==> src/rtl/imm_encoder.sv <==
// Inverse immediate extender: maps a 32-bit constant and ImmSrc-style mode to
// Instruction[23:0], or flags it as unencodable. Rotated immediates are searched iteratively.
module imm_encoder #(
  parameter int unsigned ROTS_PER_CYCLE = 1
) (
  input  logic        clk,
  input  logic        reset_n,
  input  logic        in_valid,
  output logic        in_ready,
  input  logic [1:0]  in_mode,
  input  logic [31:0] in_value,
  output logic        out_valid,
  input  logic        out_ready,
  output logic        out_fits,
  output logic [23:0] out_field
);

  typedef enum logic [1:0] {
    IDLE   = 2'd0,
    SEARCH = 2'd1,
    DONE   = 2'd2
  } state_t;

  state_t      state_q, state_d;
  logic [31:0] value_q, value_d;
  logic [3:0]  rot_q, rot_d;
  logic        out_valid_q, out_valid_d;
  logic        out_fits_q, out_fits_d;
  logic [23:0] out_field_q, out_field_d;

  logic        hit;
  logic [3:0]  hit_rot;
  logic [7:0]  hit_imm;
  logic        last_batch;

  // Left rotation by 2*r: upper half of the doubled word shifted left.
  function automatic logic [31:0] rotl2(input logic [31:0] v, input logic [3:0] r);
    logic [63:0] dbl;
    dbl = {v, v} << {r, 1'b0};
    return dbl[63:32];
  endfunction

  // Tests this cycle's batch of rotations; the lowest hitting rotation wins.
  always_comb begin : search
    logic [3:0]  r;
    logic [31:0] cand;
    hit     = 1'b0;
    hit_rot = '0;
    hit_imm = '0;
    r       = '0;
    cand    = '0;
    for (int unsigned i = 0; i < ROTS_PER_CYCLE; i++) begin
      r    = rot_q + 4'(i);
      cand = rotl2(value_q, r);
      if (!hit && cand[31:8] == '0) begin
        hit     = 1'b1;
        hit_rot = r;
        hit_imm = cand[7:0];
      end
    end
  end

  assign last_batch = ({1'b0, rot_q} + 5'(ROTS_PER_CYCLE)) == 5'd16;

  always_comb begin
    state_d     = state_q;
    value_d     = value_q;
    rot_d       = rot_q;
    out_valid_d = out_valid_q;
    out_fits_d  = out_fits_q;
    out_field_d = out_field_q;
    unique case (state_q)
      IDLE: begin
        if (in_valid) begin
          value_d = in_value;
          rot_d   = '0;
          unique case (in_mode)
            2'b00: state_d = SEARCH;
            2'b01: begin
              state_d     = DONE;
              out_valid_d = 1'b1;
              out_fits_d  = (in_value[31:12] == '0);
              out_field_d = (in_value[31:12] == '0) ? {12'b0, in_value[11:0]} : '0;
            end
            2'b10: begin
              state_d     = DONE;
              out_valid_d = 1'b1;
              out_fits_d  = (in_value[1:0] == '0) && (in_value[31:26] == {6{in_value[25]}});
              out_field_d = ((in_value[1:0] == '0) && (in_value[31:26] == {6{in_value[25]}}))
                            ? in_value[25:2] : '0;
            end
            default: begin
              state_d     = DONE;
              out_valid_d = 1'b1;
              out_fits_d  = 1'b0;
              out_field_d = '0;
            end
          endcase
        end
      end
      SEARCH: begin
        if (hit) begin
          state_d     = DONE;
          out_valid_d = 1'b1;
          out_fits_d  = 1'b1;
          out_field_d = {12'b0, hit_rot, hit_imm};
        end else if (last_batch) begin
          state_d     = DONE;
          out_valid_d = 1'b1;
          out_fits_d  = 1'b0;
          out_field_d = '0;
        end else begin
          rot_d = rot_q + 4'(ROTS_PER_CYCLE);
        end
      end
      DONE: begin
        if (out_ready) begin
          state_d     = IDLE;
          rot_d       = '0;
          out_valid_d = 1'b0;
          out_fits_d  = 1'b0;
          out_field_d = '0;
        end
      end
      default: state_d = IDLE;
    endcase
  end

  always_ff @(posedge clk or negedge reset_n) begin
    if (!reset_n) begin
      state_q     <= IDLE;
      value_q     <= '0;
      rot_q       <= '0;
      out_valid_q <= 1'b0;
      out_fits_q  <= 1'b0;
      out_field_q <= '0;
    end else begin
      state_q     <= state_d;
      value_q     <= value_d;
      rot_q       <= rot_d;
      out_valid_q <= out_valid_d;
      out_fits_q  <= out_fits_d;
      out_field_q <= out_field_d;
    end
  end

  assign in_ready  = (state_q == IDLE);
  assign out_valid = out_valid_q;
  assign out_fits  = out_fits_q;
  assign out_field = out_field_q;

endmodule

==> config.mk <==
export PLATFORM = ihp-sg13g2
export DESIGN_NAME = imm_encoder
export DESIGN_NICKNAME = d
export VERILOG_FILES = /design/src/rtl/imm_encoder.sv
export SDC_FILE = /design/constraint.sdc
export NUM_CORES = 1
export LEC_CHECK = 0
export BUFFER_PORTS_ARGS = -buffer_cell sg13g2_buf_2
export CORE_ASPECT_RATIO = 1.1
export CORE_UTILIZATION = 50
export CTS_BUF_LIST = sg13g2_buf_8
export DETAILED_ROUTE_END_ITERATION = 7
export HOLD_SLACK_MARGIN = 0.15
export PLACE_DENSITY = 0.73
export SYNTH_ARGS = -nofsm -noshare
export SYNTH_HDL_FRONTEND = slang
export SYNTH_SLANG_ARGS = --single-unit
export TNS_END_PERCENT = 20
==> constraint.sdc <==
create_clock -name clk -period 1.7 [get_ports clk]
set_input_delay 0.255 -clock clk [delete_from_list [all_inputs] [get_ports clk]]
set_output_delay 0.255 -clock clk [all_outputs]
set_load 0.01 [all_outputs]
==> ihp-sg13g2_excerpts/config.mk <==
# From ihp-sg13g2/config.mk (excerpt)
# The design's config.mk overrides what is set with ?=.
export DONT_USE_CELLS += \
sg13g2_lgcp_1 \
sg13g2_sighold \
sg13g2_slgcp_1 \
sg13g2_dfrbp_2
export IO_PLACER_V ?= Metal2
export IO_PLACER_H ?= Metal3
export CORE_MARGIN ?= 17.5
export PLACE_DENSITY ?= 0.65
export MIN_ROUTING_LAYER    ?= Metal2
export MAX_ROUTING_LAYER    ?= Metal5
==> ihp-sg13g2_excerpts/tech.lef <==
# From ihp-sg13g2/lef/sg13g2_tech.lef (excerpt)
LAYER Metal1
  TYPE ROUTING ;
  DIRECTION HORIZONTAL ;
  PITCH 0.42 ;
  WIDTH 0.16 ;
END Metal1
LAYER Metal2
  TYPE ROUTING ;
  DIRECTION VERTICAL ;
  PITCH 0.48 ;
  WIDTH 0.20 ;
END Metal2
LAYER Metal3
  TYPE ROUTING ;
  DIRECTION HORIZONTAL ;
  PITCH 0.42 ;
  WIDTH 0.20 ;
END Metal3
LAYER Metal4
  TYPE ROUTING ;
  DIRECTION VERTICAL ;
  PITCH 0.48 ;
  WIDTH 0.20 ;
END Metal4
LAYER Metal5
  TYPE ROUTING ;
  DIRECTION HORIZONTAL ;
  PITCH 0.42 ;
  WIDTH 0.20 ;
END Metal5
# From ihp-sg13g2/lef/sg13g2_stdcell.lef (excerpt)
SITE CoreSite
  CLASS CORE ;
  SIZE 0.48 BY 3.78 ;
END CoreSite
==> ihp-sg13g2_excerpts/setRC.tcl <==
# From ihp-sg13g2/setRC.tcl (excerpt)
# kohm/um and pF/um, for estimates until the routed wires are extracted.
set_layer_rc -layer Metal2 -resistance 2.53519E-03 -capacitance 1.69121E-04
set_layer_rc -layer Metal3 -resistance 1.54329E-03 -capacitance 1.82832E-04
set_layer_rc -layer Metal4 -resistance 6.31424E-04 -capacitance 1.66454E-04
set_layer_rc -layer Metal5 -resistance 6.84051E-04 -capacitance 8.57431E-05
set_wire_rc -signal -resistance 2.07259E-03 -capacitance 1.73072E-04
set_wire_rc -clock -resistance 2.48603E-03 -capacitance 1.44812E-04
==> ihp-sg13g2_excerpts/cells.lib <==
/* Excerpt of the cell library that the flow read, with its values unchanged. Cells: for some kinds
   of gate, the type with the most total area after synthesis (run 1). It also covers part of the
   worst setup path after synthesis (run 1). Delay tables are given for some arcs of that path.
   Further tables are examples, with their first few index points only. Everything else is left out.
   */
/* ihp-sg13g2/lib/sg13g2_stdcell_typ_1p20V_25C.lib */
library (sg13g2_stdcell_typ_1p20V_25C) {
  delay_model : table_lookup;
  capacitive_load_unit (1,pf);
  leakage_power_unit : "1pW";
  time_unit : "1ns";
  voltage_unit : "1V";
  nom_temperature : 25;
  nom_voltage : 1.2;
  operating_conditions (sg13g2_stdcell_typ_1p20V_25C) {
    process : 1;
    temperature : 25;
    voltage : 1.2;
  }
  power_lut_template (POWER_7x7ds1) {
    variable_1 : input_transition_time;
    variable_2 : total_output_net_capacitance;
  }
  lu_table_template (TIMING_DELAY_7x7ds1) {
    variable_1 : input_net_transition;
    variable_2 : total_output_net_capacitance;
  }
  power_lut_template (passive_POWER_7x1ds1) {
    variable_1 : input_transition_time;
  }
  cell (sg13g2_and4_1) {
    area : 14.5152;
    pin (X) {
      direction : "output";
      function : "(A*B*C*D)";
      timing () {
        related_pin : "D";
        timing_sense : positive_unate;
        timing_type : combinational;
        cell_rise (TIMING_DELAY_7x7ds1) {
          index_1 ("0.0186, 0.0966, 0.174, 0.3294, 0.6408, 1.263, 2.5074");
          index_2 ("0.001, 0.0234, 0.039, 0.0648, 0.108, 0.18, 0.3");
          values ( \
            "0.139669, 0.222515, 0.268042, 0.340424, 0.460277, 0.659686, 0.992166", \
            "0.167619, 0.250848, 0.296248, 0.368772, 0.488779, 0.688332, 1.02136", \
            "0.188147, 0.272422, 0.317811, 0.390374, 0.51056, 0.710065, 1.04319", \
            "0.219707, 0.306693, 0.352879, 0.425586, 0.545731, 0.74549, 1.07782", \
            "0.266848, 0.358678, 0.406037, 0.478739, 0.599117, 0.799065, 1.13135", \
            "0.328531, 0.433812, 0.482444, 0.556144, 0.67682, 0.876498, 1.209", \
            "0.406744, 0.535035, 0.590055, 0.667628, 0.790693, 0.991839, 1.32368" \
          );
        }
      }
    }
    pin (A) {
      direction : "input";
      capacitance : 0.00236977;
    }
    pin (B) {
      direction : "input";
      capacitance : 0.00249579;
    }
    pin (C) {
      direction : "input";
      capacitance : 0.00249119;
    }
    pin (D) {
      direction : "input";
      capacitance : 0.00249915;
    }
  }
  cell (sg13g2_buf_8) {
    area : 23.5872;
    pin (X) {
      direction : "output";
      function : "A";
      timing () {
        related_pin : "A";
        timing_sense : positive_unate;
        timing_type : combinational;
        cell_rise (TIMING_DELAY_7x7ds1) {
          index_1 ("0.0186, 0.0966, 0.174, 0.3294, 0.6408, 1.263, 2.5074");
          index_2 ("0.001, 0.1872, 0.312, 0.5184, 0.864, 1.44, 2.4");
          values ( \
            "0.0558704, 0.128711, 0.172578, 0.244419, 0.365035, 0.565099, 0.898737", \
            "0.0936785, 0.167695, 0.211413, 0.283443, 0.403843, 0.604508, 0.938082", \
            "0.118276, 0.194256, 0.23788, 0.309986, 0.430223, 0.630608, 0.964049", \
            "0.153844, 0.234287, 0.277558, 0.348997, 0.468887, 0.668695, 1.00243", \
            "0.202884, 0.292883, 0.335451, 0.406911, 0.526009, 0.725633, 1.05896", \
            "0.269509, 0.377137, 0.419155, 0.489546, 0.608051, 0.806617, 1.13888", \
            "0.359444, 0.487487, 0.536873, 0.606497, 0.725066, 0.923544, 1.25452" \
          );
        }
      }
    }
    pin (A) {
      direction : "input";
      capacitance : 0.00856578;
    }
  }
  cell (sg13g2_dfrbpq_1) {
    area : 48.9888;
    cell_leakage_power : 510.516;
    pin (Q) {
      direction : "output";
      function : "IQ";
      timing () {
        related_pin : "CLK";
        timing_sense : non_unate;
        timing_type : rising_edge;
        cell_rise (TIMING_DELAY_7x7ds1) {
          index_1 ("0.0186, 0.0966, 0.174, 0.3294, 0.6408, 1.263, 2.5074");
          index_2 ("0.001, 0.0234, 0.039, 0.0648, 0.108, 0.18, 0.3");
          values ( \
            "0.156312, 0.221556, 0.264872, 0.336742, 0.456284, 0.655461, 0.98727", \
            "0.193883, 0.259702, 0.303134, 0.374646, 0.494267, 0.693571, 1.02603", \
            "0.219552, 0.28525, 0.328671, 0.400172, 0.519756, 0.718981, 1.05283", \
            "0.258003, 0.323679, 0.367198, 0.438686, 0.558207, 0.75734, 1.0894", \
            "0.313349, 0.378983, 0.422406, 0.494019, 0.613563, 0.812697, 1.14462", \
            "0.389671, 0.455303, 0.498808, 0.570266, 0.689911, 0.889149, 1.22102", \
            "0.492522, 0.55849, 0.601935, 0.673454, 0.793027, 0.992345, 1.32417" \
          );
        }
      }
    }
    pin (CLK) {
      direction : "input";
      capacitance : 0.00276968;
      internal_power () {
        rise_power (passive_POWER_7x1ds1) {
          index_1 ("0.0186, 0.0966, 0.174");
          values ( \
            "0.0110468, 0.0106605, 0.0106869" \
          );
        }
      }
    }
    pin (D) {
      direction : "input";
      capacitance : 0.00141962;
    }
    pin (RESET_B) {
      direction : "input";
      capacitance : 0.00508666;
    }
    ff (IQ,IQN) {
      clear : "RESET_B'";
      clocked_on : "CLK";
      next_state : "D";
    }
  }
  cell (sg13g2_mux2_1) {
    area : 18.144;
    cell_leakage_power : 246.339;
    pin (X) {
      direction : "output";
      function : "(!S*A0)+(S*A1)";
      internal_power () {
        related_pin : "S";
        rise_power (POWER_7x7ds1) {
          index_1 ("0.0186, 0.0966, 0.174");
          index_2 ("0.001, 0.0234");
          values ( \
            "0.00907677, 0.00945737", \
            "0.00898543, 0.00934673", \
            "0.00895423, 0.00924473" \
          );
        }
      }
    }
    pin (A0) {
      direction : "input";
      capacitance : 0.00278055;
    }
    pin (A1) {
      direction : "input";
      capacitance : 0.00288461;
    }
    pin (S) {
      direction : "input";
      capacitance : 0.00505031;
    }
  }
  cell (sg13g2_o21ai_1) {
    area : 9.072;
    cell_leakage_power : 126.64;
    pin (Y) {
      direction : "output";
      function : "!((A1+A2)*B1)";
    }
    pin (A1) {
      direction : "input";
      capacitance : 0.00337155;
    }
    pin (A2) {
      direction : "input";
      capacitance : 0.0033406;
    }
    pin (B1) {
      direction : "input";
      capacitance : 0.00320963;
    }
  }
}
Yosys cells after proc, flatten, opt, wreduce, memory -nomap -nowiden. Index checks and enable logic that the tools add are counted.

Flip-flop bits (word level): 64.

Add/sub/neg operators: 2. Reductions and logical operators: 11. Multiplexer cells: 33. Shift-type cells: 1. Eq/ne operators: 12.

Operators by type and width (count): one-hot mux 24 bit (3 select lines) (2); two-way mux 24 bit (5); << shifter 64 x 5 -> 64 bit (1); logical NOT 24 bit (1); logical NOT 20 bit (1); two-way mux 4 bit (5); two-way mux 12 bit (1); one-hot mux 4 bit (3 select lines) (1); two-way mux 2 bit (5); inequality test 2 bit (second input constant) (5); AND reduction 5 bit (2); two-way mux 1 bit (9); one-hot mux 1 bit (3 select lines) (3); two-way mux 8 bit (1); == test 6 bit (1); logical NOT 2 bit (3); one-hot mux 2 bit (3 select lines) (1); adder 4 x 1 -> 5 bit (second input constant) (1); == test 5 bit (second input constant) (1); adder 4 x 1 -> 4 bit (second input constant) (1); == test 2 x 1 -> 1 bit (second input constant) (2); == test 2 bit (second input constant) (2); inequality test 3 bit (second input constant) (1); AND reduction 3 bit (1); 3 further kinds (3).

Logic depth before layout (Yosys ltp). Gate-level depths: netlist (run 1).

Depth after elaboration: 6. Depth in mapped cells: 13. Depth with buffers taken out: 8.

Least setup slack after synthesis (run 1). Ideal clock, no wire load.

Path type: reg2reg. Start point: reg rot_q[0]. End point: reg out_field_q[10], in the netlist out_field[10]. Stages on the path, launching flop included: 13. Slack: -0.018 ns. Arrival: 1.596 ns. Required time: 1.578 ns. Path through: dfrbpq_1 buf_8 buf_16 mux4_1 nor4_2 and4_1 a21o_1 nand2_2 a21o_1 a21oi_2 buf_8 buf_16 mux2_1.

Cells in the longest elaborated chain, start to end: 5. Elaborated cells between the ends (all ways): 10.

Ends and longest elaborated chain: start, declared (RTL line 26) `logic [3:0] rot_q, rot_d;`; start signal, assigned (RTL line 140) `rot_q <= rot_d;`; << shifter 64 x 5 -> 64 bit (RTL line 39) `dbl = {v, v} << {r, 1'b0};`; logical NOT 24 bit (RTL line 55) `if (!hit && cand[31:8] == '0) begin`; two-way mux 1 bit or two-way mux 4 bit (tied branches) (RTL line 55); inequality test 3 bit (no line) or two-way mux 24 bit (tied branches); AND reduction 5 bit (no line) or one-hot mux 24 bit (3 select lines) (tied branches); end signal, assigned (RTL line 143) `out_field_q <= out_field_d;`; end, declared (RTL line 29) `logic [23:0] out_field_q, out_field_d;`.

Several ways; a longest one is shown, not always the timed one. A chain may end at the register's enable or synchronous reset.

Final worst setup path (run 1).
Start point: reg rot_q[0]. End point: reg out_field_q[9], in the netlist out_field[9].

Same word-level chain as after synthesis.

The excerpt's cells in the synthesized netlist (run 1).
Instances and area: dfrbpq_1 (count 64, area of all instances 3135.3 sq um); mux2_1 (count 85, area of all instances 1542.2 sq um); o21ai_1 (count 38, area of all instances 344.7 sq um); buf_8 (count 8, area of all instances 188.7 sq um); and4_1 (count 3, area of all instances 43.5 sq um); other types (30) (count 330, area of all instances 3992.9 sq um); all cells (count 528, area of all instances 9247.4 sq um).

Worst setup path after synthesis (run 1), arc by arc. Ideal clock, no wire load.

Path type: reg2reg. Clock arrival at the launching flip-flop: 0.0000 ns.

Arcs: dfrbpq_1 (timing arc CLK to Q, edges rise to rise, slew at the input 0.0000 ns, fanout 1, load 0.0087 pF, cell delay 0.1698 ns, output arrival 0.1698 ns); buf_8 (timing arc A to X, edges rise to rise, slew at the input 0.0467 ns, fanout 7, load 0.0635 pF, cell delay 0.0941 ns, output arrival 0.2639 ns); buf_16 (timing arc A to X, edges rise to rise, slew at the input 0.0456 ns, fanout 10, load 0.0931 pF, cell delay 0.0874 ns, output arrival 0.3512 ns); mux4_1 (timing arc S0 to X, edges rise to fall, slew at the input 0.0379 ns, fanout 2, load 0.0080 pF, cell delay 0.2297 ns, output arrival 0.5809 ns); nor4_2 (timing arc B to Y, edges fall to rise, slew at the input 0.0536 ns, fanout 1, load 0.0026 pF, cell delay 0.1271 ns, output arrival 0.7081 ns); and4_1 (timing arc D to X, edges rise to rise, slew at the input 0.0873 ns, fanout 1, load 0.0027 pF, cell delay 0.1706 ns, output arrival 0.8787 ns); a21o_1 (timing arc B1 to X, edges rise to rise, slew at the input 0.0382 ns, fanout 3, load 0.0124 pF, cell delay 0.0952 ns, output arrival 0.9739 ns); nand2_2 (timing arc B to Y, edges rise to fall, slew at the input 0.0655 ns, fanout 2, load 0.0054 pF, cell delay 0.0581 ns, output arrival 1.0320 ns); a21o_1 (timing arc B1 to X, edges fall to fall, slew at the input 0.0538 ns, fanout 4, load 0.0152 pF, cell delay 0.1457 ns, output arrival 1.1777 ns); a21oi_2 (timing arc A2 to Y, edges fall to rise, slew at the input 0.0632 ns, fanout 1, load 0.0087 pF, cell delay 0.0900 ns, output arrival 1.2677 ns); buf_8 (timing arc A to X, edges rise to rise, slew at the input 0.0679 ns, fanout 8, load 0.0652 pF, cell delay 0.1052 ns, output arrival 1.3729 ns); buf_16 (timing arc A to X, edges rise to rise, slew at the input 0.0472 ns, fanout 10, load 0.0510 pF, cell delay 0.0797 ns, output arrival 1.4526 ns); mux2_1 (timing arc S to X, edges rise to fall, slew at the input 0.0278 ns, fanout 1, load 0.0014 pF, cell delay 0.1438 ns, output arrival 1.5964 ns).

Arrival: 1.5964 ns. Required time: 1.5782 ns. Slack: -0.0182 ns.

==> out/metrics.yaml, run 1 <==
min_from: "in_value[27]"
place_ws_ns: -0.5471
place_hpwl_um: 18580
hp-class: "in -> reg"
drt-initial-drc-count: 500
yosysSeqAreaShare_pct: 33.90
skew_ns: 0.005956
yosys_warnings: 1
reg2reg_to: "out_field[9]$_DFFE_PN0P_"
synth.top_cells.by_area: "dfrbpq_1, mux2_1, mux4_1"
cp_max_fo: 8
num_rows: 37
start_util_pct: 51.21
ctsHtreeMaxLevel: 4
gp_congestion: 0.5662
clockRootBuffer: "buf_8"
hold_end: "value_q[27]$_DFFE_PN0P_"
slew_viol_final: 0
intPower_uw: 5694
postCtsHoldBufs: 0
drc: 0
slew_headroom_pct: 89.17
tns_ns: -4.932
yosysMostFrequentCell: "mux2_1"
finalNonFillerCells: 727
synth.avg_cell_area_um2: 17.52
finalCritPeriodShare_pct: 111.1
synth_top_area_share_pct: 33.90
hold_viol_final: 0
syn_nets: 566
drive_gt1_share_pct: 21.18
die_w_um: 164.7
yosysTopAreaCell: "dfrbpq_1"
r2r_start: "rot_q[0]$_DFFE_PN0P_"
crit_required_ns: 1.81
synthTopCellsByCount: "mux2_1, dfrbpq_1, buf_1"
vias: 5033
p_clk_share_pct: 13.5
clkTransAtPathRegs_ns: 0.03
p_seq_share_pct: 37.4
p_leak_uw: 0.5022
period_needed_ns: 1.889
clockBufferDepth: 2
worst_slack_ns: -0.1891
rsz0062_at_grt: "true"
synthCells: 528
reg2reg_depth: 13
dr.pass1.iters: 5
r2r_slack_ns: -0.19
critPathCaptureType: "flop"
ioPinCount: 65
die_h_um: 177.6
max_freq_ghz: 0.5294
viasPerCell: 6.923
cap_violations: 0
wl_per_cell_um: 31.31
grt_max_degree: 17
synth_cell_types: 35
p_comb_share_pct: 49.1
syn-cell-area_um2: 9248
overflow: 0
grt_pass1_vias: 5017
pwr_density_cell_nw_per_um2: 736.2
crit_type: "reg -> reg"
violations: "max-fanout violations, negative setup slack"
worst_pin_slew_ns: 0.2716
dpl_cell_area_um2: 10760
coreArea_um2: 18060
antenna_found_initial: 0
diodes: 0
worst-endpoint-arrival_ns: 1.99
cts_buffers: 17
whs_path_depth: 2
routed_wl_um: 22760
syn2layout_area_growth_pct: 23.23
ys_ff_latch: 64
drv_fanout: 1
nets: 767
grt_pass1_wl_um: 35140
final_cell_area_um2: 11400
start_kind: "flop"
n_tap_cell: 0
net-switching-power_uw: 2695
p_total_uw: 8390
grt_use_total_pct: 10.72
setup_viol: 30
swShare_pct: 32.13
dp.cells: 701
cts_tree: "done"
synthFlopType: "dfrbpq_1"
outcome: "finished, violations left"
io_buffers: 64
drtAntennaViolNets: 0
insertion_delay_ns: 0.23
peakVddDrop_mv: 6.838
fp.dieArea_um2: 29250
tritoncts_num_sinks: 64
-- how the worst max path moves through the flow --
stage                         start                   endpoint  slack [ns]  cells after the start
2_1_floorplan  rot_q[0]$_DFFE_PN0P_  out_field[10]$_DFFE_PN0P_        0.02                     12
3_3_place_gp   rot_q[0]$_DFFE_PN0P_   out_field[1]$_DFFE_PN0P_       -0.23                     13
3_5_place_dp   rot_q[0]$_DFFE_PN0P_   out_field[1]$_DFFE_PN0P_       -0.55                     13
4_1_cts        rot_q[0]$_DFFE_PN0P_  out_field[18]$_DFFE_PN0P_       -0.20                     13
5_1_grt        rot_q[0]$_DFFE_PN0P_  out_field[11]$_DFFE_PN0P_       -0.27                     13
6_report       rot_q[0]$_DFFE_PN0P_   out_field[9]$_DFFE_PN0P_       -0.19                     13
-- cell usage in the layout, fill, tap and decap left out, types with 12 or more instances in the layout --
cell      synthesis  routed
nor3_1           32      29
buf_2             9      87
buf_1            44     134
a22oi_1          16      16
nand3_1          14      14
and2_1           17      17
a21oi_1          14      12
dfrbpq_1         64      63
or2_1            14      14
buf_8             8      36
inv_1            14      14
mux4_1           30      30
nor2_1           43      42
nand2_1          13      13
mux2_1           85      85
o21ai_1          38      38
-- per-stage QoR --
step	utilization, %	hold slack (ns)
2_1_floorplan	-	0.3010
3_3_place_gp	59.54	0.2947
3_5_place_dp	59.58	0.2985
4_1_cts	62.60	0.2217
5_1_grt	63.11	0.2125
6_report	63.11	0.2356
-- area by class of cell --
cell class / instances / area, um2
Timing Repair Buffer: 250 / 2478
Multi-Input combinational cell: 381 / 5296
Clock buffer: 17 / 401.0
Fill cell: 907 / 6662
Sequential cell: 64 / 3137
Inverter: 15 / 83.46
-- logic make-up (layout without fill, tap and decap cells) --
logic type / after synthesis / after routing / share of synthesized area (%)
buffers and inverters: 83 / 282 / 9.379
multiplexers: 115 / 115 / 29.04
flip-flops: 64 / 64 / 33.90
AO/OA/AOI/OAI: 79 / 79 / 8.587
AND/OR/NAND/NOR: 187 / 187 / 19.09
-- power groups by stage --
stage | sequential [uW] | combinational [uW] | clock [uW]
after floorplan | 2690 | 3010 | 0
after global placement | 3120 | 3750 | 0
after detailed placement | 3140 | 3860 | 0
after CTS | 3120 | 4010 | 1150
after global routing | 3190 | 4380 | 1210
final | 3140 | 4120 | 1140
-- worst max-delay path, cell delays in order, from the launching register on --
cell,delay (ns)
dfrbpq_2,0.21
buf_8,0.09
buf_16,0.08
buf_8,0.07
mux2_1,0.17
mux2_1,0.14
or4_1,0.19
o21ai_1,0.16
nand2_2,0.08
a21o_1,0.14
a21oi_2,0.10
buf_8,0.12
buf_2,0.09
mux2_1,0.15
-- flip-flops by register name, summed over array words and instances, names as in the netlist --
name / cells
out_valid: 1
out_fits: 1
value_q: 32
out_field: 24
state_q: 2
rot_q: 4
-- timing repair --
| action | in CTS | in global routing |
|---|---|---|
| setup buffers | 4 | 5 |
| endpoints found under the setup margin | 32 | 32 |
| pin swaps | 6 | 11 |
| gates resized for setup | 14 | 9 |
-- metal layers --
metal / global-route usage, % / wire [um]
Metal5: 0 / 12
Metal4: 1.068 / 2058
Metal3: 15.39 / 9357
Metal2: 27.80 / 11330
No activity file was read; power rests on OpenSTA's default activity.
==> run 2: changes to the inputs <==
--- a/config.mk
+++ b/config.mk
@@ -5,13 +5,14 @@
 export SDC_FILE = /design/constraint.sdc
 export NUM_CORES = 1
 export LEC_CHECK = 0
+export ABC_AREA = 1
 export BUFFER_PORTS_ARGS = -buffer_cell sg13g2_buf_2
 export CORE_ASPECT_RATIO = 1.1
 export CORE_UTILIZATION = 50
 export CTS_BUF_LIST = sg13g2_buf_8
 export DETAILED_ROUTE_END_ITERATION = 7
 export HOLD_SLACK_MARGIN = 0.15
-export PLACE_DENSITY = 0.73
+export PLACE_DENSITY = 0.74
 export SYNTH_ARGS = -nofsm -noshare
 export SYNTH_HDL_FRONTEND = slang
 export SYNTH_SLANG_ARGS = --single-unit
==> out/metrics.yaml, run 2 <==
start_util_pct: 52.01
cts_tree: "done"
startpoint: "rot_q[0]$_DFFE_PN0P_"
violations: "max-fanout violations, negative setup slack"
clkTransAtPathRegs_ns: 0.03
finalCritPeriodShare_pct: 106.2
yosys_warnings: 1
reg2reg_depth: 18
synthCells: 685
critical_path.slowest_cell: "dfrbpq_2"
clockRootBuffer: "buf_8"
crit_required_ns: 1.80
worst-endpoint-arrival_ns: 1.91
rsz0062_at_grt: "true"
drv_fanout: 1
antenna_found_initial: 0
overflow: 0
ioPinCount: 65
fp.dieArea_um2: 27500
crit_type: "reg -> reg"
pwr_density_cell_nw_per_um2: 731.5
n_tap_cell: 0
worst_slack_ns: -0.1052
worst_pin_slew_ns: 0.3244
intPower_uw: 4839
diodes: 0
critPathCaptureType: "flop"
insertion_delay_ns: 0.22
start_kind: "flop"
viasPerCell: 6.197
synthTopCellsByCount: "nand2_1, nand3_1, dfrbpq_1"
skew_ns: 0.003857
grt_pass1_vias: 5033
io_buffers: 64
r2r_start: "rot_q[0]$_DFFE_PN0P_"
routed_wl_um: 20630
die_w_um: 159.7
drc: 0
path_depth: 18
grt_use_total_pct: 10.09
period_needed_ns: 1.805
finalNonFillerCells: 851
vias: 5274
ctsHtreeMaxLevel: 4
p_clk_share_pct: 15.0
cpMostUsedCell: "nand2_2"
tritoncts_num_sinks: 64
cp_max_fo: 8
net-switching-power_uw: 2778
slowest_delay_ns: 0.24
clockBufferDepth: 2
reg2reg_to: "out_field[1]$_DFFE_PN0P_"
final_core_util_pct: 63.32
die_h_um: 172.2
dp.cells: 812
dr.pass1.iters: 4
wl_per_cell_um: 24.24
fillerInstances: 886
outcome: "finished, violations left"
num_rows: 35
drtAntennaViolNets: 0
peakVddDrop_mv: 12.72
place_hpwl_um: 16440
cp.buffers_inverters: 4
r2r_slack_ns: -0.11
max_freq_ghz: 0.5540
cts_buffers: 17
grt_max_degree: 17
p_seq_share_pct: 37.9
hp-class: "in -> reg"
largest_register_ffs: 32
drive_gt1_share_pct: 24.32
yosysSeqAreaShare_pct: 36.65
setup_viol: 30
place_ws_ns: -0.1707
slew_headroom_pct: 87.06
p_comb_share_pct: 47.1
drt-initial-drc-count: 481
ys_ff_latch: 64
layout_commonest_cell: "nand2_1"
syn-cell-area_um2: 8555
syn2layout_area_growth_pct: 21.74
syn_nets: 723
final_cell_mix: "nand2_1, buf_1, nand3_1, buf_2, nand2_2"
gp_congestion: 0.5331
min_from: "in_value[29]"
cp_top_family: "simple AND/OR/NAND/NOR gates"
crit_chain: "buf_8, buf_8, nand2_2, nand3_1, nand2_1, nand2_1, o21ai_1, nand2_2, nor2_2, nand2_2, nand2_2, nand3_1, nand2_2, nand3_1, buf_8, buf_8, nand2_2, nand2_1"
slew_viol_final: 0
nets: 891
grt_pass1_wl_um: 31870
dpl_cell_area_um2: 9498
synthFlopType: "dfrbpq_1"
coreArea_um2: 16450
p_leak_uw: 0.4398
hold_viol_final: 0
synth.top_cells.by_area: "dfrbpq_1, nand2_1, nand3_1"
cp-endpoint: "out_field[1]$_DFFE_PN0P_"
synth_cell_types: 28
regMostFlops: "value_q"
final_cell_area_um2: 10410
cap_violations: 0
yosysTopAreaCell: "dfrbpq_1"
yosysMostFrequentCell: "nand2_1"
synth.avg_cell_area_um2: 12.49
synth_top_area_share_pct: 36.65
swShare_pct: 36.47
## run 2: changes by cell type in the layout (fill, tap and decap cells not counted), sizes merged, moves of 16 or more
cell   previous run  this run
nand2            15       298
mux2             85         7
nand3            14        79
buf             267       207
mux4             30         0
nor3             33         3
nand4             2        30
inv              15        40
and2             17         1
## run 2: worst min path at each step
| stage | to | slack [ns] | cells after the start |
|---|---|---|---|
| floorplan | value_q[10]$_DFFE_PN0P_ | 0.28 | 2 |
| global placement | out_field[18]$_DFFE_PN0P_ | 0.28 | 2 |
| detailed placement | out_field[12]$_DFFE_PN0P_ | 0.28 | 2 |
| CTS | value_q[29]$_DFFE_PN0P_ | 0.22 | 3 |
| global route | value_q[29]$_DFFE_PN0P_ | 0.23 | 3 |
| finish | value_q[29]$_DFFE_PN0P_ | 0.24 | 3 |
## run 2: power groups by stage
stage / Sequential [uW] / Combinational (uW) / Clock [uW]
floorplan: 2790 / 2190 / 0
global placement: 2890 / 2870 / 0
CTS: 2890 / 3130 / 1160
finish: 2890 / 3590 / 1140
global route: 2940 / 3890 / 1230
detailed placement: 2900 / 2950 / 0
## run 2: metal layers
metal   GRT usage (%)  wire [um]  vias up  part of all wire [%]
Metal2          25.52      10340     2380                    50
Metal5              0         25        -                  0.12
Metal3          15.26       8669      270                    42
Metal4          1.159       1592        3                   7.7
Metal1              -          -     2621                     -
## run 2: layout make-up
cell class | count | area, um2 | area share (%)
sequential | 64 | 3137 | 30.12
timing repair buffer | 190 | 1905 | 18.29
clock buffer | 17 | 401.0 | 3.850
multi-input combinational | 540 | 4727 | 45.38
inverter | 40 | 244.9 | 2.352
## run 2: repair_timing
action | in CTS | in global routing
setup endpoints to repair | 31 | 31
hold buffers | 0 | 0
pin swaps | 5 | 35
resized for setup | 13 | 53
setup buffers | 13 | 10
## run 2: kinds of logic (layout without fill, tap and decap cells)
family | count (synthesis) | count (layout) | synth area share [%]
compound gates | 56 | 56 | 6.146
buf+inv | 81 | 247 | 9.905
simple gates | 477 | 477 | 45.81
flops | 64 | 64 | 36.65
mux | 7 | 7 | 1.485
## run 2: through the flow
| stage | setup TNS (ns) | hold WS [ns] | power, uW |
|---|---|---|---|
| 2_1_floorplan | 0 | 0.2785 | 4974 |
| 6_report | -2.416 | 0.2354 | 7618 |
| 3_3_place_gp | -1.646 | 0.2759 | 5764 |
| 3_5_place_dp | -3.706 | 0.2785 | 5847 |
| 4_1_cts | -0.9892 | 0.2234 | 7180 |
| 5_1_grt | -6.409 | 0.2277 | 8057 |
## run 2: worst min-delay path, stage by stage
cell	delay (ns)
buf_2	0.06
inv_1	0.04
o21ai_1	0.06
